**src/rtl/writeback_pkg.sv**
```systemverilog
// Shared constants and types for the register-file writeback scheduler.
// Latency: n/a (types only).  Backpressure: n/a.
package writeback_pkg;
    localparam int XLEN      = 64;
    localparam int ADDR_W    = 5;
    localparam int REG_COUNT = 32;
    localparam int MAX_WAIT  = 4;
    localparam int WAIT_W    = $clog2(MAX_WAIT + 1);

    typedef enum logic [1:0] {
        GRANT_NONE = 2'd0,
        GRANT_ALU  = 2'd1,
        GRANT_LOAD = 2'd2
    } grant_t;

    typedef struct packed {
        logic              valid;
        logic [ADDR_W-1:0] rd;
        logic [XLEN-1:0]   data;
    } wb_entry_t;
endpackage

```
**src/rtl/writeback_scheduler_if.sv**
```systemverilog
// Producer, load-issue, decode and register-file signals of the writeback scheduler.
// Latency: n/a.  Backpressure: alu_ready/load_ready are the per-producer grants.
interface writeback_scheduler_if import writeback_pkg::*; ();
    logic              alu_valid;
    logic              alu_ready;
    logic [ADDR_W-1:0] alu_rd;
    logic [XLEN-1:0]   alu_data;
    logic              load_issue_valid;
    logic [ADDR_W-1:0] load_issue_rd;
    logic              load_valid;
    logic              load_ready;
    logic [ADDR_W-1:0] load_rd;
    logic [XLEN-1:0]   load_data;
    logic              dec_valid;
    logic [ADDR_W-1:0] dec_rs1;
    logic [ADDR_W-1:0] dec_rs2;
    logic [ADDR_W-1:0] dec_rd;
    logic              hazard_stall;
    logic              rf_reg_write;
    logic [ADDR_W-1:0] rf_rd_address;
    logic [XLEN-1:0]   rf_write_data;
    logic              rs1_fwd_valid;
    logic [XLEN-1:0]   rs1_fwd_data;
    logic              rs2_fwd_valid;
    logic [XLEN-1:0]   rs2_fwd_data;

    modport master (
        output alu_valid, alu_rd, alu_data, load_issue_valid, load_issue_rd,
               load_valid, load_rd, load_data, dec_valid, dec_rs1, dec_rs2, dec_rd,
        input  alu_ready, load_ready, hazard_stall, rf_reg_write, rf_rd_address,
               rf_write_data, rs1_fwd_valid, rs1_fwd_data, rs2_fwd_valid, rs2_fwd_data
    );

    modport slave (
        input  alu_valid, alu_rd, alu_data, load_issue_valid, load_issue_rd,
               load_valid, load_rd, load_data, dec_valid, dec_rs1, dec_rs2, dec_rd,
        output alu_ready, load_ready, hazard_stall, rf_reg_write, rf_rd_address,
               rf_write_data, rs1_fwd_valid, rs1_fwd_data, rs2_fwd_valid, rs2_fwd_data
    );
endinterface

```
**src/rtl/writeback_scoreboard.sv**
```systemverilog
// Busy bit per destination register with a load in flight; three-port lookup.
// Latency: set/clear visible the cycle after the edge.  Backpressure: none.
module writeback_scoreboard import writeback_pkg::*; (
    input  logic                 clock,
    input  logic                 reset_n,
    input  logic                 set_vld,
    input  logic [ADDR_W-1:0]    set_rd,
    input  logic                 clr_vld,
    input  logic [ADDR_W-1:0]    clr_rd,
    input  logic [ADDR_W-1:0]    rs1,
    input  logic [ADDR_W-1:0]    rs2,
    input  logic [ADDR_W-1:0]    rd,
    output logic                 busy_rs1,
    output logic                 busy_rs2,
    output logic                 busy_rd,
    output logic [REG_COUNT-1:0] busy_vec
);
    localparam logic [REG_COUNT-1:0] X0_MASK = {{(REG_COUNT-1){1'b1}}, 1'b0};

    logic [REG_COUNT-1:0] busy;
    logic [REG_COUNT-1:0] set_mask;
    logic [REG_COUNT-1:0] clr_mask;

    always_comb begin
        set_mask = '0;
        clr_mask = '0;
        if (set_vld) set_mask[set_rd] = 1'b1;
        if (clr_vld) clr_mask[clr_rd] = 1'b1;
    end

    // Set is applied after clear so a same-cycle reissue keeps the bit; x0 never busy.
    always_ff @(posedge clock) begin
        if (!reset_n) busy <= '0;
        else          busy <= ((busy & ~clr_mask) | set_mask) & X0_MASK;
    end

    assign busy_rs1 = busy[rs1];
    assign busy_rs2 = busy[rs2];
    assign busy_rd  = busy[rd];
    assign busy_vec = busy;
endmodule

```
**src/rtl/writeback_scheduler.sv**
```systemverilog
// Arbitrates ALU vs load results onto the single RF write port; scoreboards loads; WB_BYPASS_EN adds forwarding.
// Latency: 1 cycle grant-to-write.  Backpressure: load wins unless ALU has waited MAX_WAIT cycles.
module writeback_scheduler import writeback_pkg::*; (
    input  logic                  clock,
    input  logic                  reset_n,
    writeback_scheduler_if.slave  bus
);
    logic [WAIT_W-1:0]    wait_cnt;
    grant_t               grant;
    grant_t               last_grant;
    wb_entry_t            sel;
    logic                 busy_rs1;
    logic                 busy_rs2;
    logic                 busy_rd;
    logic [REG_COUNT-1:0] busy_vec;

    always_comb begin
        grant = GRANT_NONE;
        if (reset_n) begin
            if (bus.alu_valid && (!bus.load_valid || wait_cnt == WAIT_W'(MAX_WAIT)))
                grant = GRANT_ALU;
            else if (bus.load_valid)
                grant = GRANT_LOAD;
        end
    end

    assign bus.alu_ready  = (grant == GRANT_ALU);
    assign bus.load_ready = (grant == GRANT_LOAD);

    always_comb begin
        sel = '{valid: 1'b0, rd: bus.rf_rd_address, data: bus.rf_write_data};
        case (grant)
            GRANT_ALU:  sel = '{valid: 1'b1, rd: bus.alu_rd,  data: bus.alu_data};
            GRANT_LOAD: sel = '{valid: 1'b1, rd: bus.load_rd, data: bus.load_data};
            default:    ;
        endcase
    end

    always_ff @(posedge clock) begin
        if (!reset_n) begin
            wait_cnt          <= '0;
            last_grant        <= GRANT_NONE;
            bus.rf_reg_write  <= 1'b0;
            bus.rf_rd_address <= '0;
            bus.rf_write_data <= '0;
        end else begin
            last_grant <= grant;
            if (bus.alu_valid && !bus.alu_ready)
                wait_cnt <= (wait_cnt == WAIT_W'(MAX_WAIT)) ? wait_cnt : wait_cnt + 1'b1;
            else
                wait_cnt <= '0;
            bus.rf_reg_write  <= sel.valid && (sel.rd != '0);
            bus.rf_rd_address <= sel.rd;
            bus.rf_write_data <= sel.data;
        end
    end

    writeback_scoreboard u_scoreboard (
        .clock    (clock),
        .reset_n  (reset_n),
        .set_vld  (bus.load_issue_valid && (bus.load_issue_rd != '0)),
        .set_rd   (bus.load_issue_rd),
        .clr_vld  (bus.load_ready),
        .clr_rd   (bus.load_rd),
        .rs1      (bus.dec_rs1),
        .rs2      (bus.dec_rs2),
        .rd       (bus.dec_rd),
        .busy_rs1 (busy_rs1),
        .busy_rs2 (busy_rs2),
        .busy_rd  (busy_rd),
        .busy_vec (busy_vec)
    );

`ifdef WB_BYPASS_EN
    assign bus.rs1_fwd_valid = bus.rf_reg_write && (bus.rf_rd_address == bus.dec_rs1) && (bus.dec_rs1 != '0);
    assign bus.rs2_fwd_valid = bus.rf_reg_write && (bus.rf_rd_address == bus.dec_rs2) && (bus.dec_rs2 != '0);
    assign bus.rs1_fwd_data  = bus.rf_write_data;
    assign bus.rs2_fwd_data  = bus.rf_write_data;
    assign bus.hazard_stall  = reset_n && bus.dec_valid && (busy_rs1 || busy_rs2 || busy_rd);
`else
    // Without forwarding, a source matching the value being written now must wait one cycle.
    logic wb_hit;
    assign wb_hit = bus.rf_reg_write && (bus.rf_rd_address != '0) &&
                    ((bus.rf_rd_address == bus.dec_rs1) || (bus.rf_rd_address == bus.dec_rs2));
    assign bus.rs1_fwd_valid = 1'b0;
    assign bus.rs2_fwd_valid = 1'b0;
    assign bus.rs1_fwd_data  = '0;
    assign bus.rs2_fwd_data  = '0;
    assign bus.hazard_stall  = reset_n && bus.dec_valid && (busy_rs1 || busy_rs2 || busy_rd || wb_hit);
`endif

    always_ff @(posedge clock) begin
        if (reset_n) begin
            a_issue_busy: assert (!(bus.load_issue_valid && bus.load_issue_rd != '0) ||
                                  !busy_vec[bus.load_issue_rd] ||
                                  (bus.load_ready && bus.load_rd == bus.load_issue_rd));
            a_return_idle: assert (!bus.load_valid || bus.load_rd == '0 || busy_vec[bus.load_rd]);
            a_alu_busy: assert (!(bus.alu_valid && bus.alu_rd != '0) || !busy_vec[bus.alu_rd]);
            a_write_src: assert (!bus.rf_reg_write || last_grant != GRANT_NONE);
        end
    end
endmodule

```
**src/flat_wrapper.sv**
```systemverilog
// flat-port wrapper written by rule: the top's interface ports become plain ports
module writeback_scheduler_flat import writeback_pkg::*;
  (clock, reset_n, bus_alu_valid, bus_alu_rd, bus_alu_data, bus_load_issue_valid, bus_load_issue_rd, bus_load_valid, bus_load_rd, bus_load_data, bus_dec_valid, bus_dec_rs1, bus_dec_rs2, bus_dec_rd, bus_alu_ready, bus_load_ready, bus_hazard_stall, bus_rf_reg_write, bus_rf_rd_address, bus_rf_write_data, bus_rs1_fwd_valid, bus_rs1_fwd_data, bus_rs2_fwd_valid, bus_rs2_fwd_data);
  writeback_scheduler_if bus_i ();
  input  logic clock;
  input  logic reset_n;
  input wire logic [$bits(bus_i.alu_valid)-1:0] bus_alu_valid;
  input wire logic [$bits(bus_i.alu_rd)-1:0] bus_alu_rd;
  input wire logic [$bits(bus_i.alu_data)-1:0] bus_alu_data;
  input wire logic [$bits(bus_i.load_issue_valid)-1:0] bus_load_issue_valid;
  input wire logic [$bits(bus_i.load_issue_rd)-1:0] bus_load_issue_rd;
  input wire logic [$bits(bus_i.load_valid)-1:0] bus_load_valid;
  input wire logic [$bits(bus_i.load_rd)-1:0] bus_load_rd;
  input wire logic [$bits(bus_i.load_data)-1:0] bus_load_data;
  input wire logic [$bits(bus_i.dec_valid)-1:0] bus_dec_valid;
  input wire logic [$bits(bus_i.dec_rs1)-1:0] bus_dec_rs1;
  input wire logic [$bits(bus_i.dec_rs2)-1:0] bus_dec_rs2;
  input wire logic [$bits(bus_i.dec_rd)-1:0] bus_dec_rd;
  output wire logic [$bits(bus_i.alu_ready)-1:0] bus_alu_ready;
  output wire logic [$bits(bus_i.load_ready)-1:0] bus_load_ready;
  output wire logic [$bits(bus_i.hazard_stall)-1:0] bus_hazard_stall;
  output wire logic [$bits(bus_i.rf_reg_write)-1:0] bus_rf_reg_write;
  output wire logic [$bits(bus_i.rf_rd_address)-1:0] bus_rf_rd_address;
  output wire logic [$bits(bus_i.rf_write_data)-1:0] bus_rf_write_data;
  output wire logic [$bits(bus_i.rs1_fwd_valid)-1:0] bus_rs1_fwd_valid;
  output wire logic [$bits(bus_i.rs1_fwd_data)-1:0] bus_rs1_fwd_data;
  output wire logic [$bits(bus_i.rs2_fwd_valid)-1:0] bus_rs2_fwd_valid;
  output wire logic [$bits(bus_i.rs2_fwd_data)-1:0] bus_rs2_fwd_data;
  assign bus_i.alu_valid = bus_alu_valid;
  assign bus_i.alu_rd = bus_alu_rd;
  assign bus_i.alu_data = bus_alu_data;
  assign bus_i.load_issue_valid = bus_load_issue_valid;
  assign bus_i.load_issue_rd = bus_load_issue_rd;
  assign bus_i.load_valid = bus_load_valid;
  assign bus_i.load_rd = bus_load_rd;
  assign bus_i.load_data = bus_load_data;
  assign bus_i.dec_valid = bus_dec_valid;
  assign bus_i.dec_rs1 = bus_dec_rs1;
  assign bus_i.dec_rs2 = bus_dec_rs2;
  assign bus_i.dec_rd = bus_dec_rd;
  assign bus_alu_ready = bus_i.alu_ready;
  assign bus_load_ready = bus_i.load_ready;
  assign bus_hazard_stall = bus_i.hazard_stall;
  assign bus_rf_reg_write = bus_i.rf_reg_write;
  assign bus_rf_rd_address = bus_i.rf_rd_address;
  assign bus_rf_write_data = bus_i.rf_write_data;
  assign bus_rs1_fwd_valid = bus_i.rs1_fwd_valid;
  assign bus_rs1_fwd_data = bus_i.rs1_fwd_data;
  assign bus_rs2_fwd_valid = bus_i.rs2_fwd_valid;
  assign bus_rs2_fwd_data = bus_i.rs2_fwd_data;
  writeback_scheduler u_core (.clock(clock), .reset_n(reset_n), .bus(bus_i));
endmodule
```
**config.mk**
```make
export PLATFORM = asap7
export DESIGN_NAME = writeback_scheduler_flat
export DESIGN_NICKNAME = d
export VERILOG_FILES = /design/src/rtl/writeback_pkg.sv /design/src/rtl/writeback_scheduler_if.sv /design/src/rtl/writeback_scoreboard.sv /design/src/rtl/writeback_scheduler.sv /design/src/flat_wrapper.sv
export SDC_FILE = /design/constraint.sdc
export NUM_CORES = 1
export LEC_CHECK = 0
export ABC_AREA = 1
export BUFFER_PORTS_ARGS = -buffer_cell BUFx2_ASAP7_75t_R
export CORE_AREA = 1 1 21.2 13.4
export CORNER = BC
export CTS_CLUSTER_DIAMETER = 8
export DETAILED_ROUTE_END_ITERATION = 7
export DIE_AREA = 0 0 22.2 14.4
export PLACE_DENSITY = 0.9
export RECOVER_POWER = 100
export SYNTH_ARGS = -nofsm -noshare
export SYNTH_HDL_FRONTEND = slang
export SYNTH_SLANG_ARGS = --single-unit
```
**constraint.sdc**
```tcl
# times in ps, capacitances in fF
create_clock -name clock -period 140 [get_ports clock]
set_input_delay 14 -clock clock [delete_from_list [all_inputs] [get_ports clock]]
set_output_delay 14 -clock clock [all_outputs]
set_load 5 [all_outputs]
```
==> metrics.md, run 1 <==
| Metric | Value |
|---|---|
| Final Wtd Congestion | 0.644 |
| Arr. time, crit path | 219 ps |
| Post-synthesis sequential area ratio | 27.4% |
| Via count | 12100 |
| Final period utilization | 167% |
| Largest area contributor in the netlist | DFFHQNx1 |
| VDD IR max | 10.3 mV |
| RSZ-0062 raised after global routing | true |
| Max Freq | 4.29 GHz |
| FF-to-FF End | u_core.bus.rf_write_data[62] |
| Cell leakage power | 108 nW |
| Final core occ | 68.3% |
| YS warnings | 1 |
| Final WS setup | -93.2 ps |
| Placed cell count | 1343 |
| Top FF cell, synth | DFFHQNx1 |
| Register area | 30.4 um2 |
| Total GRT Usage | 15.1% |
| Worst setup EP type | primary output |
| Area of the multi-input gates | 58.1 um2 |
| Top cell type's share of synthesized area | 27.4% |
| Total gr overflow | 0 |
| Layout cell share with drive strength beyond 1 | 53.5% |
| PD cells | 20500 nW/um2 |
| Async SR Flop Fraction | 0% |
| Setup crit start kind | register |
| CP Launch Point | u_core.u_scoreboard.busy_vec[11] |
| Core area | 245 um2 |
| Worst-path maximum fanout | 3 |
| Final min period | 233 ps |
| DIE AREA | 320 um2 |
| Tightest Pin Transition | 74.6 ps |
| CTS clk-pin slew, worst paths | 28 ps |
| Chip width | 22.2 um |
| ANT nets after route | 0 |
| Critical path class | register to primary output |
| Rel. slew slack | 76.7% |
| Critical Path, Cell by Cell | BUFx3 > AOI21x1 > OAI21x1 > AOI21x1 > NAND2x1 > AOI21x1 > NOR3x1 > AOI21x1 > BUFx3 |
| Clock sink total | 104 |
| Commonest cells in the netlist | BUFx2, AOI21x1, INVx1, DFFHQNx1, OA21x2 |
| FF-to-FF setup slack | -53 ps |
| Max-cap violations | 0 |
| IO buf count | 236 |
| DRT Pass-1 Iters | 4 |
| Synth unique cells | 33 |
| Skew-Pair Late Insertion Delay | 52 ps |
| Vias in the first global route | 11200 |
| Main area contributors after synthesis | DFFHQNx1, AOI21x1, BUFx2, AO32x1, OA21x2 |
| Final Max Slew Viols | 0 |
| #FFs+latches synth | 104 |
| H-tree Lvls | 3 |
| Hold Crit Class | input pin to register |
| Critical path's most frequent cell | AOI21x1 |
| Layout Skew | 3.39 ps |
| Layout fillers | 993 |
| Clk buf depth | 2 |
| HPWL after DPL | 2550 um |
| Status | finished, violations left |
| Die H | 14.4 um |
| Row cnt | 45 |
| Final hold violations | 0 |
| Initial Util | 45.3% |
| Number of CTS-inserted buffers | 9 |
| Data required time of the worst path | 126 ps |
| Mapped Area | 111 um2 |
| DRC viols | 0 |
| Failing checks | negative setup slack |
| Area delta synth->final | 50.7% |
| Fin nets | 1796 |
| Wire per inst | 2.42 um |
| Crit path capture | bus_hazard_stall |
| Vias per std cell | 6.99 |
| Avg Cell Area, Syn | 0.114 um2 |
| Max incr delay on CP | 52 ps |
| I/O pins | 367 |
| Largest net degree at the start of global routing | 61 |
| CP max stage cell | DFFHQNx1 |
| Final setup violation count | 131 |
| Diodes inserted | 0 |
| Total power | 3.42 mW |
| Root cell of the clock tree | BUFx4 |
| WL final | 4170 um |
| First-pass GRT wire length | 5980 um |
| Mapped Cells | 973 |
| R2r startpoint | u_core.wait_cnt[0] |
| CTS tree | built |
| R2R cell count | 8 |
| HP Start | bus_alu_data[29] |
| Most common cell in the netlist | BUFx2 |
| Post-Layout Cell Count | 1727 |
| Drt first-iter violations | 232 |
power breakdown:
part	internal [mW]	switching (mW)
logic	0.677	0.767
clock network	0.227	0.504
registers	1.20	0.0470
total	2.10	1.32
placed cells by master, fill, tap and decap left out, types with 2 or more instances in the layout:
cell type / synthesis / final
XOR2x2: 3 / 3
OR4x1: 5 / 5
NOR3x1: 3 / 3
DFFHQNx2: 0 / 5
XNOR2x2: 8 / 8
OAI21x1: 49 / 49
INVx3: 0 / 6
AO21x1: 30 / 30
AND3x1: 24 / 24
NAND2x1: 60 / 59
AOI22x1: 2 / 2
AND2x2: 25 / 22
DFFHQNx1: 104 / 99
BUFx6f: 8 / 36
OA21x2: 72 / 72
BUFx4: 3 / 10
CKINVDCx9p33: 0 / 2
AO32x1: 64 / 64
BUFx12f: 7 / 13
AND4x1: 6 / 5
CKINVDCx6p67: 0 / 2
TIELOx1: 1 / 130
INVx8: 0 / 2
BUFx3: 12 / 237
AOI21x1: 150 / 150
INVx2: 8 / 13
AND2x4: 4 / 7
NOR2x1: 34 / 33
INVx1: 119 / 107
INVx4: 1 / 2
BUFx2: 157 / 427
through the flow:
stage	hold slack [ps]	TNS [ps]	setup WS (ps)	instance area, um2
after floorplan	21.5	-1515	-20.4	117
after global placement	40.1	-2922	-38.3	131
after detailed placement	40.4	-2984	-39.9	131
after CTS	0.00402	-4289	-92.8	163
after global routing	0.0875	-5777	-101	167
final	2.91	-5084	-93.2	167
routing by layer:
metal  GRT usage, %  vias to the layer above  wire length [um]
M1                -                     4335                 -
M2             30.7                     5965              1250
M3             29.9                     1366              1940
M4             6.02                      403               617
M5             7.43                        2               359
M6                0                        0                 0
M7                0                        -                 0
worst min path at each step:
stage / slack [ps] / cells past startpoint / endpoint
after floorplan: 22 / 2 / u_core.u_scoreboard.busy_vec[17]
after global placement: 40 / 3 / u_core.u_scoreboard.busy_vec[17]
after detailed placement: 40 / 3 / u_core.u_scoreboard.busy_vec[9]
after CTS: 0.004 / 4 / u_core.bus.rf_write_data[62]
after global routing: 0.09 / 4 / u_core.bus.rf_write_data[29]
final: 3 / 4 / u_core.bus.rf_write_data[29]
cell type report:
| type | count | area share (%) |
|---|---|---|
| Sequential cell | 104 | 18.2 |
| Timing Repair Buffer | 715 | 36.5 |
| Tie cell | 130 | 3.40 |
| Multi-Input combinational cell | 543 | 34.8 |
| Clock buffer | 9 | 0.550 |
| Tap cell | 90 | 1.57 |
| Inverter | 129 | 3.68 |
| Clock inverter | 7 | 1.27 |
flip-flops by register name, summed over array words and instances (netlist names):
signal / count
u_core.u_scoreboard.busy_vec: 31
u_core.wait_cnt: 3
u_core.bus.rf_rd_address: 5
u_core.bus.rf_reg_write: 1
u_core.bus.rf_write_data: 64
timing repair:
action                                  4_1_cts  5_1_grt
endpoints found under the setup margin      177      177
resized for setup                           112       57
gates cloned                                  7        4
hold buffers                                262        2
hold endpoints to repair                     95        2
setup buffers                                71       25
pin swaps                                    27       38
worst max-delay path: cells and delay by family (launching register included):
| kind | cells | cell delay, ps |
|---|---|---|
| AO/OA/AOI/OAI | 5 | 51 |
| buffers and inverters | 2 | 38 |
| flip-flops | 1 | 52 |
| AND/OR/NAND/NOR | 2 | 22 |
logic make-up after synthesis:
| logic type | synth area share, % |
|---|---|
| buffers and inverters | 20.5 |
| other | 0.0394 |
| DFF | 27.4 |
| xor gates and xnor gates | 1.59 |
| and+or+nand+nor | 13.5 |
| AOI/OAI and AO/OA | 37.0 |
Power figures use the tool's default switching activity.
==> run 2: changes to the inputs <==
--- a/config.mk
+++ b/config.mk
@@ -6,7 +6,7 @@
 export NUM_CORES = 1
 export LEC_CHECK = 0
 export ABC_AREA = 1
-export BUFFER_PORTS_ARGS = -buffer_cell BUFx2_ASAP7_75t_R
+export BUFFER_PORTS_ARGS = -buffer_cell BUFx3_ASAP7_75t_R
 export CORE_AREA = 1 1 21.2 13.4
 export CORNER = BC
 export CTS_CLUSTER_DIAMETER = 8
==> run 2 against run 1 <==
  * The flow still finishes with violations (negative setup slack)
  * Core utilization increased by 1.7 points
  * Critical endpoint unchanged
  * Clock skew about the same
  * Die area unchanged
  * Design area increased by 2.5%
  * Clock power decreased by 0.7%
==> metrics.md, run 2 (same netlist as run 1, synthesis figures left out) <==
| Metric | Value |
|---|---|
| Cell leakage power | 113 nW (was 108 nW) |
| CTS clk-pin slew, worst paths | 28 ps (about the same) |
| DRT Pass-1 Iters | 4 (unchanged) |
| Failing checks | negative setup slack (unchanged) |
| Arr. time, crit path | 220 ps (was 219 ps) |
| Final setup violation count | 137 (was 131) |
| Finished Cell Area | 171 um2 (was 167 um2) |
| Rel. slew slack | 81.8% (was 76.7%) |
| Area of the multi-input gates | 58.2 um2 (was 58.1 um2) |
| Initial Util | 45.3% (unchanged) |
| Skew-Pair Late Insertion Delay | 53 ps (was 52 ps) |
| Total gr overflow | 0 (unchanged) |
| Root cell of the clock tree | BUFx4 (unchanged) |
| Chip width | 22.2 um (unchanged) |
| Number of CTS-inserted buffers | 9 (unchanged) |
| Largest net degree at the start of global routing | 32 (was 61) |
| Cell Area, Placed | 135 um2 (was 131 um2) |
| FF-to-FF setup slack | -65 ps (was -53 ps) |
| Max-cap violations | 0 (unchanged) |
| Flip-flop count of the largest register after layout | 64 (unchanged) |
| Final min period | 234 ps (was 233 ps) |
| Clk buf depth | 2 (unchanged) |
| Register area | 30.4 um2 (about the same) |
| Tightest Pin Transition | 58.2 ps (was 74.6 ps) |
| Fin nets | 1808 (was 1796) |
| Area delta synth->final | 54.4% (was 50.7%) |
| Die H | 14.4 um (unchanged) |
| Drt first-iter violations | 280 (was 232) |
| PD cells | 20300 nW/um2 (was 20500 nW/um2) |
| Clock sink total | 104 (unchanged) |
| Hold Crit Class | input pin to register (unchanged) |
| Total GRT Usage | 15.3% (was 15.1%) |
| Commonest cells after routing, fill and taps aside | BUFx3, BUFx2, AOI21x1 (was BUFx2, BUFx3, AOI21x1) |
| Worst-path maximum fanout | 3 (unchanged) |
| Layout Skew | 3.36 ps (was 3.39 ps) |
| Switching power | 1.34 mW (was 1.32 mW) |
| DP Worst Slack | -33.5 ps (was -39.9 ps) |
| R2R cell count | 9 (was 8) |
| First-pass GRT wire length | 6080 um (was 5980 um) |
| I/O pins | 367 (unchanged) |
| Vias in the first global route | 11300 (was 11200) |
| H-tree Lvls | 3 (unchanged) |
| Placed cell count | 1349 (was 1343) |
| Core area | 245 um2 (unchanged) |
| Layout cell share with drive strength beyond 1 | 53.9% (was 53.5%) |
| FF-to-FF End | u_core.bus.rf_write_data[32] (was u_core.bus.rf_write_data[62]) |
| Commonest non-fill, non-tap cell in the layout | BUFx3 (was BUFx2) |
| Final Wtd Congestion | 0.654 (was 0.644) |
| Layout fillers | 973 (was 993) |
| Largest Register | u_core.bus.rf_write_data (unchanged) |
| Post-Layout Cell Count | 1739 (was 1727) |
| DRC viols | 0 (unchanged) |
| Row cnt | 45 (unchanged) |
| ANT nets after route | 0 (unchanged) |
| Diodes inserted | 0 (unchanged) |
| Final hold slack | 1.71 ps (was 2.91 ps) |
| Data required time of the worst path | 126 ps (about the same) |
| Vias per std cell | 7.10 (was 6.99) |
| CP Launch Point | u_core.u_scoreboard.busy_vec[11] (unchanged) |
| HPWL after DPL | 2540 um (was 2550 um) |
| Setup crit start kind | register (unchanged) |
| Critical path class | register to primary output (unchanged) |
| Worst setup EP type | primary output (unchanged) |
| R2r startpoint | u_core.wait_cnt[1] (was u_core.wait_cnt[0]) |
| Clock power frac | 20.8% (was 21.4%) |
| Wire per inst | 2.56 um (was 2.42 um) |
| Final period utilization | 167% (about the same) |
| Final Max Slew Viols | 0 (unchanged) |
| Status | finished, violations left (unchanged) |
| IO buf count | 236 (unchanged) |
| Part of the power in combinational logic | 43.5% (was 42.3%) |
| Final WS setup | -93.8 ps (was -93.2 ps) |
| Seq pwr share | 35.7% (was 36.4%) |
| VDD IR max | 8.28 mV (was 10.3 mV) |
| Via count | 12300 (was 12100) |
| DIE AREA | 320 um2 (unchanged) |
| CTS tree | built (unchanged) |
| Max Freq | 4.28 GHz (was 4.29 GHz) |
| Total power | 3.48 mW (was 3.42 mW) |
| Final hold violations | 0 (unchanged) |
| WL final | 4460 um (was 4170 um) |
| Crit path capture | bus_hazard_stall (unchanged) |
| RSZ-0062 raised after global routing | true (unchanged) |
| P_int | 2.14 mW (was 2.10 mW) |
| Sw Share | 38.4% (was 38.5%) |
==> run 2: worst min-delay path by stage <==
| stage | to | slack [ps] | start | cells after the start |
|---|---|---|---|---|
| floorplan | u_core.u_scoreboard.busy_vec[17] | 22 | bus_load_issue_rd[3] | 2 |
| global placement | u_core.u_scoreboard.busy_vec[13] | 40 | bus_load_issue_rd[4] | 3 |
| detailed placement | u_core.u_scoreboard.busy_vec[13] | 40 | bus_load_issue_rd[4] | 3 |
| CTS | u_core.bus.rf_write_data[15] | 0.04 | bus_alu_data[15] | 4 |
| global route | u_core.bus.rf_write_data[5] | -0.2 | bus_alu_data[5] | 4 |
| finish | u_core.bus.rf_write_data[17] | 2 | bus_alu_data[17] | 4 |
==> run 2: repair_timing <==
action | in CTS | in global routing
hold buffers | 265 | 3
resized for setup | 66 | 43
endpoints found under the hold margin | 99 | 3
pin swaps | 54 | 57
setup buffers | 44 | 52
endpoints found under the setup margin | 149 | 177
cloned | 6 | 7
==> run 2: layout make-up <==
cell class | count | share of cell area, %
flip-flops and latches | 104 | 17.7
clock inverters | 7 | 1.04
tie cells | 130 | 3.32
well taps | 90 | 1.53
inverters | 129 | 3.61
clock buffers | 9 | 0.536
multi-input cells | 543 | 34.0
repair buffers | 727 | 38.2
==> run 2: stage by stage <==
stage | TNS [ps] | util, %
final | -5511 | 70.0
after CTS | -3943 | 67.0
after detailed placement | -2712 | 55.3
after floorplan | -1515 | -
after global routing | -5971 | 70.0
after global placement | -2483 | 55.3
==> run 2: layer usage <==
metal | GRT usage, % | routed length (um)
M2 | 29.5 | 1230
M3 | 31.0 | 2140
M4 | 6.68 | 660
M5 | 7.70 | 418
M6 | 0 | 6
M7 | 0 | 0
==> run 2: power by group through the flow <==
stage / sequential (mW) / clock [mW] / combinational [mW]
2_1_floorplan: 1.29 / 0 / 0.873
3_3_place_gp: 1.29 / 0 / 1.10
3_5_place_dp: 1.29 / 0 / 1.11
4_1_cts: 1.24 / 0.707 / 1.36
5_1_grt: 1.25 / 0.746 / 1.55
6_report: 1.24 / 0.725 / 1.51
==> run 2: worst max-delay path, stage by stage (launching register included) <==
cell and delay [ps]:
DFFHQNx1 51, BUFx3 21, NOR2x1 9, OAI21x1 10, AOI21x1 10, OAI21x1 9, AOI21x1 10, NOR3x1 15
AOI21x1 11, BUFx3 18
==> run 3: changes to the inputs <==
--- a/config.mk
+++ b/config.mk
@@ -5,14 +5,14 @@
 export SDC_FILE = /design/constraint.sdc
 export NUM_CORES = 1
 export LEC_CHECK = 0
-export ABC_AREA = 1
+export ABC_AREA = 0
 export BUFFER_PORTS_ARGS = -buffer_cell BUFx3_ASAP7_75t_R
-export CORE_AREA = 1 1 21.2 13.4
+export CORE_AREA = 1 1 20.4 12.9
 export CORNER = BC
 export CTS_CLUSTER_DIAMETER = 8
 export DETAILED_ROUTE_END_ITERATION = 7
-export DIE_AREA = 0 0 22.2 14.4
-export PLACE_DENSITY = 0.9
+export DIE_AREA = 0 0 21.4 13.9
+export PLACE_DENSITY = 0.89
 export RECOVER_POWER = 100
 export SYNTH_ARGS = -nofsm -noshare
 export SYNTH_HDL_FRONTEND = slang
==> run 3 against run 2 <==
  * The run still ends with negative setup slack unresolved
  * Sequential cell count unchanged
  * Setup slack worse by 40 ps
  * Non-clock buffer count decreased by 207
==> metrics.md, run 3 <==
| Metric | Value |
|---|---|
| Mapped Area | 97.7 um2 (was 111 um2) |
| Final Wtd Congestion | 0.595 (was 0.654) |
| Data required time of the worst path | 126 ps (about the same) |
| Most common cell in the netlist | BUFx2 (unchanged) |
| DRT Pass-1 Iters | 6 (was 4) |
| Avg Cell Area, Syn | 0.115 um2 (was 0.114 um2) |
| CTS clk-pin slew, worst paths | 27 ps (was 28 ps) |
| Root cell of the clock tree | BUFx4 (unchanged) |
| Skew-Pair Late Insertion Delay | 51 ps (was 53 ps) |
| P_int | 2.22 mW (was 2.14 mW) |
| Cell leakage power | 95.4 nW (was 113 nW) |
| WL final | 3490 um (was 4460 um) |
| RSZ-0062 raised after global routing | true (unchanged) |
| HPWL after DPL | 2400 um (was 2540 um) |
| Seq pwr share | 37.0% (was 35.7%) |
| Final period utilization | 196% (was 167%) |
| Critical path's most frequent cell | OA211x2 (was AOI21x1) |
| Synth unique cells | 30 (was 33) |
| Clock sink total | 104 (unchanged) |
| VDD IR max | 14.8 mV (was 8.28 mV) |
| Worst-path maximum fanout | 3 (unchanged) |
| Area of the multi-input gates | 47.8 um2 (was 58.2 um2) |
| Buf/Inv on CP | 1 (was 2) |
| Vias in the first global route | 9290 (was 11300) |
| Part of the power in combinational logic | 35.1% (was 43.5%) |
| Crit path capture | bus_hazard_stall (unchanged) |
| ANT nets after route | 0 (unchanged) |
| Chip width | 21.4 um (was 22.2 um) |
| Tightest Pin Transition | 68.7 ps (was 58.2 ps) |
| Top cell type's share of synthesized area | 31.0% (was 27.4%) |
| #FFs+latches synth | 104 (unchanged) |
| Core area | 224 um2 (was 245 um2) |
| Number of CTS-inserted buffers | 9 (unchanged) |
| Diodes inserted | 0 (unchanged) |
| DP Worst Slack | -77.2 ps (was -33.5 ps) |
| Max-cap violations | 0 (unchanged) |
| Status | finished, violations left (unchanged) |
| Total GRT Usage | 13.4% (was 15.3%) |
| Register area | 30.4 um2 (unchanged) |
| Flip-flop count of the largest register after layout | 64 (unchanged) |
| Post-synthesis sequential area ratio | 31.0% (was 27.4%) |
| Commonest non-fill, non-tap cell in the layout | BUFx3 (unchanged) |
| Total gr overflow | 0 (unchanged) |
| CP max stage cell | DFFHQNx1 (unchanged) |
| Row cnt | 43 (was 45) |
| Switching power | 1.06 mW (was 1.34 mW) |
| Wire per inst | 2.48 um (was 2.56 um) |
| Final hold violations | 0 (unchanged) |
| Clock power frac | 27.8% (was 20.8%) |
| Crit. path cell count | 8 (was 9) |
| Largest area contributor in the netlist | DFFHQNx1 (unchanged) |
| Final setup violation count | 109 (was 137) |
| H-tree Lvls | 3 (unchanged) |
| Layout fillers | 967 (was 973) |
| YS warnings | 1 (unchanged) |
| Initial Util | 43.5% (was 45.3%) |
| CTS tree | built (unchanged) |
| Vias per std cell | 7.31 (was 7.10) |
| R2R cell count | 8 (was 9) |
| Top FF cell, synth | DFFHQNx1 (unchanged) |
| I/O pins | 367 (unchanged) |
| Layout Skew | 3.09 ps (was 3.36 ps) |
| Delay-heaviest family, CP | compound AO/OA/AOI/OAI gates (was flip-flops) |
| Max incr delay on CP | 49 ps (was 51 ps) |
| Fin nets | 1478 (was 1808) |
| FF-to-FF End | u_core.bus.rf_reg_write (was u_core.bus.rf_write_data[32]) |
| Drt first-iter violations | 264 (was 280) |
| Clk buf depth | 2 (unchanged) |
| IO buf count | 236 (unchanged) |
| Final Max Slew Viols | 0 (unchanged) |
| Setup crit start kind | register (unchanged) |
| Commonest cells after routing, fill and taps aside | BUFx3, BUFx2, TIELOx1 (was BUFx3, BUFx2, AOI21x1) |
| Max Freq | 3.65 GHz (was 4.28 GHz) |
| Hold Crit Class | input pin to register (unchanged) |
| Main area contributors after synthesis | DFFHQNx1, BUFx2, OA211x2, AO221x1, INVx1 (was DFFHQNx1, AOI21x1, BUFx2, AO32x1, OA21x2) |
| Layout cell share with drive strength beyond 1 | 56.0% (was 53.9%) |
| PD cells | 22900 nW/um2 (was 20300 nW/um2) |
| Die H | 13.9 um (was 14.4 um) |
| CP Launch Point | u_core.u_scoreboard.busy_vec[22] (was u_core.u_scoreboard.busy_vec[11]) |
| Mapped Cells | 848 (was 973) |
| Largest Register | u_core.bus.rf_write_data (unchanged) |
| Area delta synth->final | 46.6% (was 54.4%) |
| Via count | 10300 (was 12300) |
| Critical path class | register to primary output (unchanged) |
| Final core occ | 63.8% (was 70.0%) |
| Rel. slew slack | 78.5% (was 81.8%) |
| DRC viols | 0 (unchanged) |
| Final WS setup | -134 ps (was -93.8 ps) |
| DIE AREA | 297 um2 (was 320 um2) |
| First-pass GRT wire length | 5000 um (was 6080 um) |
| Sw Share | 32.3% (was 38.4%) |
| Final min period | 274 ps (was 234 ps) |
| Largest net degree at the start of global routing | 52 (was 32) |
| Commonest cells in the netlist | BUFx2, INVx1, DFFHQNx1, OA211x2, AO221x1 (was BUFx2, AOI21x1, INVx1, DFFHQNx1, OA21x2) |
| Critical Path, Cell by Cell | NAND2x1 > OA211x2 > OR3x1 > AO21x1 > OA211x2 > OR4x1 > OA211x2 > BUFx6f (was BUFx3 > NOR2x1 > OAI21x1 > AOI21x1 > OAI21x1 > AOI21x1 > NOR3x1 > AOI21x1 > BUFx3) |
| Arr. time, crit path | 260 ps (was 220 ps) |
| FF-to-FF setup slack | -68 ps (was -65 ps) |
| Failing checks | negative setup slack (unchanged) |
| Async SR Flop Fraction | 0% (unchanged) |
| R2r startpoint | u_core.wait_cnt[2] (was u_core.wait_cnt[1]) |
| Worst setup EP type | primary output (unchanged) |
[run 3: area by class of cell]
cell class                 instances  area share [%]
timing repair buffer             520            33.7
multi-input combinational        428            33.4
sequential                       104            21.2
tie                              130            3.97
inverter                         121            3.81
tap                               86            1.75
clock buffer                      13            1.61
clock inverter                     3           0.560
[run 3: through the flow]
step | std cells | hold WS (ps) | total power [mW] | area, um2 | setup TNS [ps]
final | 1405 | 3.13 | 3.27 | 143 | -5363
after global routing | 1405 | 0.569 | 3.34 | 143 | -5739
after CTS | 1395 | 0.563 | 3.24 | 143 | -5090
after detailed placement | 1209 | 45.4 | 2.21 | 122 | -4823
after global placement | 1209 | 44.8 | 2.20 | 122 | -4802
after floorplan | 977 | 28.1 | 1.98 | 104 | -4120
[run 3: routing by layer]
| metal | GRT usage (%) | wire (um) | vias up | part of all wire, % |
|---|---|---|---|---|
| M1 | - | - | 3668 | - |
| M5 | 6.00 | 293 | 2 | 8.4 |
| M3 | 23.7 | 1460 | 1170 | 42 |
| M7 | 0 | 0 | - | 0 |
| M6 | 0 | 0 | 0 | 0 |
| M2 | 30.6 | 1160 | 5127 | 33 |
| M4 | 5.68 | 575 | 306 | 16 |
[run 3: timing repair]
action,CTS,global route
pin swaps,19,23
gates cloned,12,3
endpoints found under the hold margin,86,3
hold buffers,142,3
setup endpoints to repair,109,118
gates resized for setup,73,25
setup buffers,17,11
[run 3: worst min-delay path by stage]
stage | slack, ps | from | to | cells past startpoint
global placement | 45 | bus_load_issue_rd[3] | u_core.u_scoreboard.busy_vec[31] | 3
finish | 3 | bus_load_issue_rd[3] | u_core.u_scoreboard.busy_vec[29] | 4
CTS | 0.6 | bus_alu_data[55] | u_core.bus.rf_write_data[55] | 3
global route | 0.6 | bus_load_issue_rd[4] | u_core.u_scoreboard.busy_vec[24] | 4
floorplan | 28 | bus_load_valid | u_core.wait_cnt[1] | 2
detailed placement | 45 | bus_load_issue_rd[3] | u_core.u_scoreboard.busy_vec[31] | 3
[run 3: worst min-delay path, stage by stage]
cell and delay, ps:
BUFx2 11, BUFx3 15, AND4x1 12, OA21x2 16
[run 3: cell families (layout without fill, tap and decap cells)]
kind of cell	after synthesis	count (layout)	share of synthesized area (%)
AO/OA/AOI/OAI	252	252	31.5
flip-flops	104	104	31.0
other	1	130	0.0448
buffers and inverters	315	657	20.2
XOR/XNOR	11	11	1.81
AND/OR/NAND/NOR	165	165	15.4
[run 3: power by group through the flow]
stage	Clock [mW]	Sequential [mW]	Combinational (mW)
floorplan	0	1.25	0.730
global placement	0	1.25	0.953
detailed placement	0	1.25	0.958
CTS	0.907	1.21	1.12
global route	0.944	1.21	1.18
finish	0.911	1.21	1.15
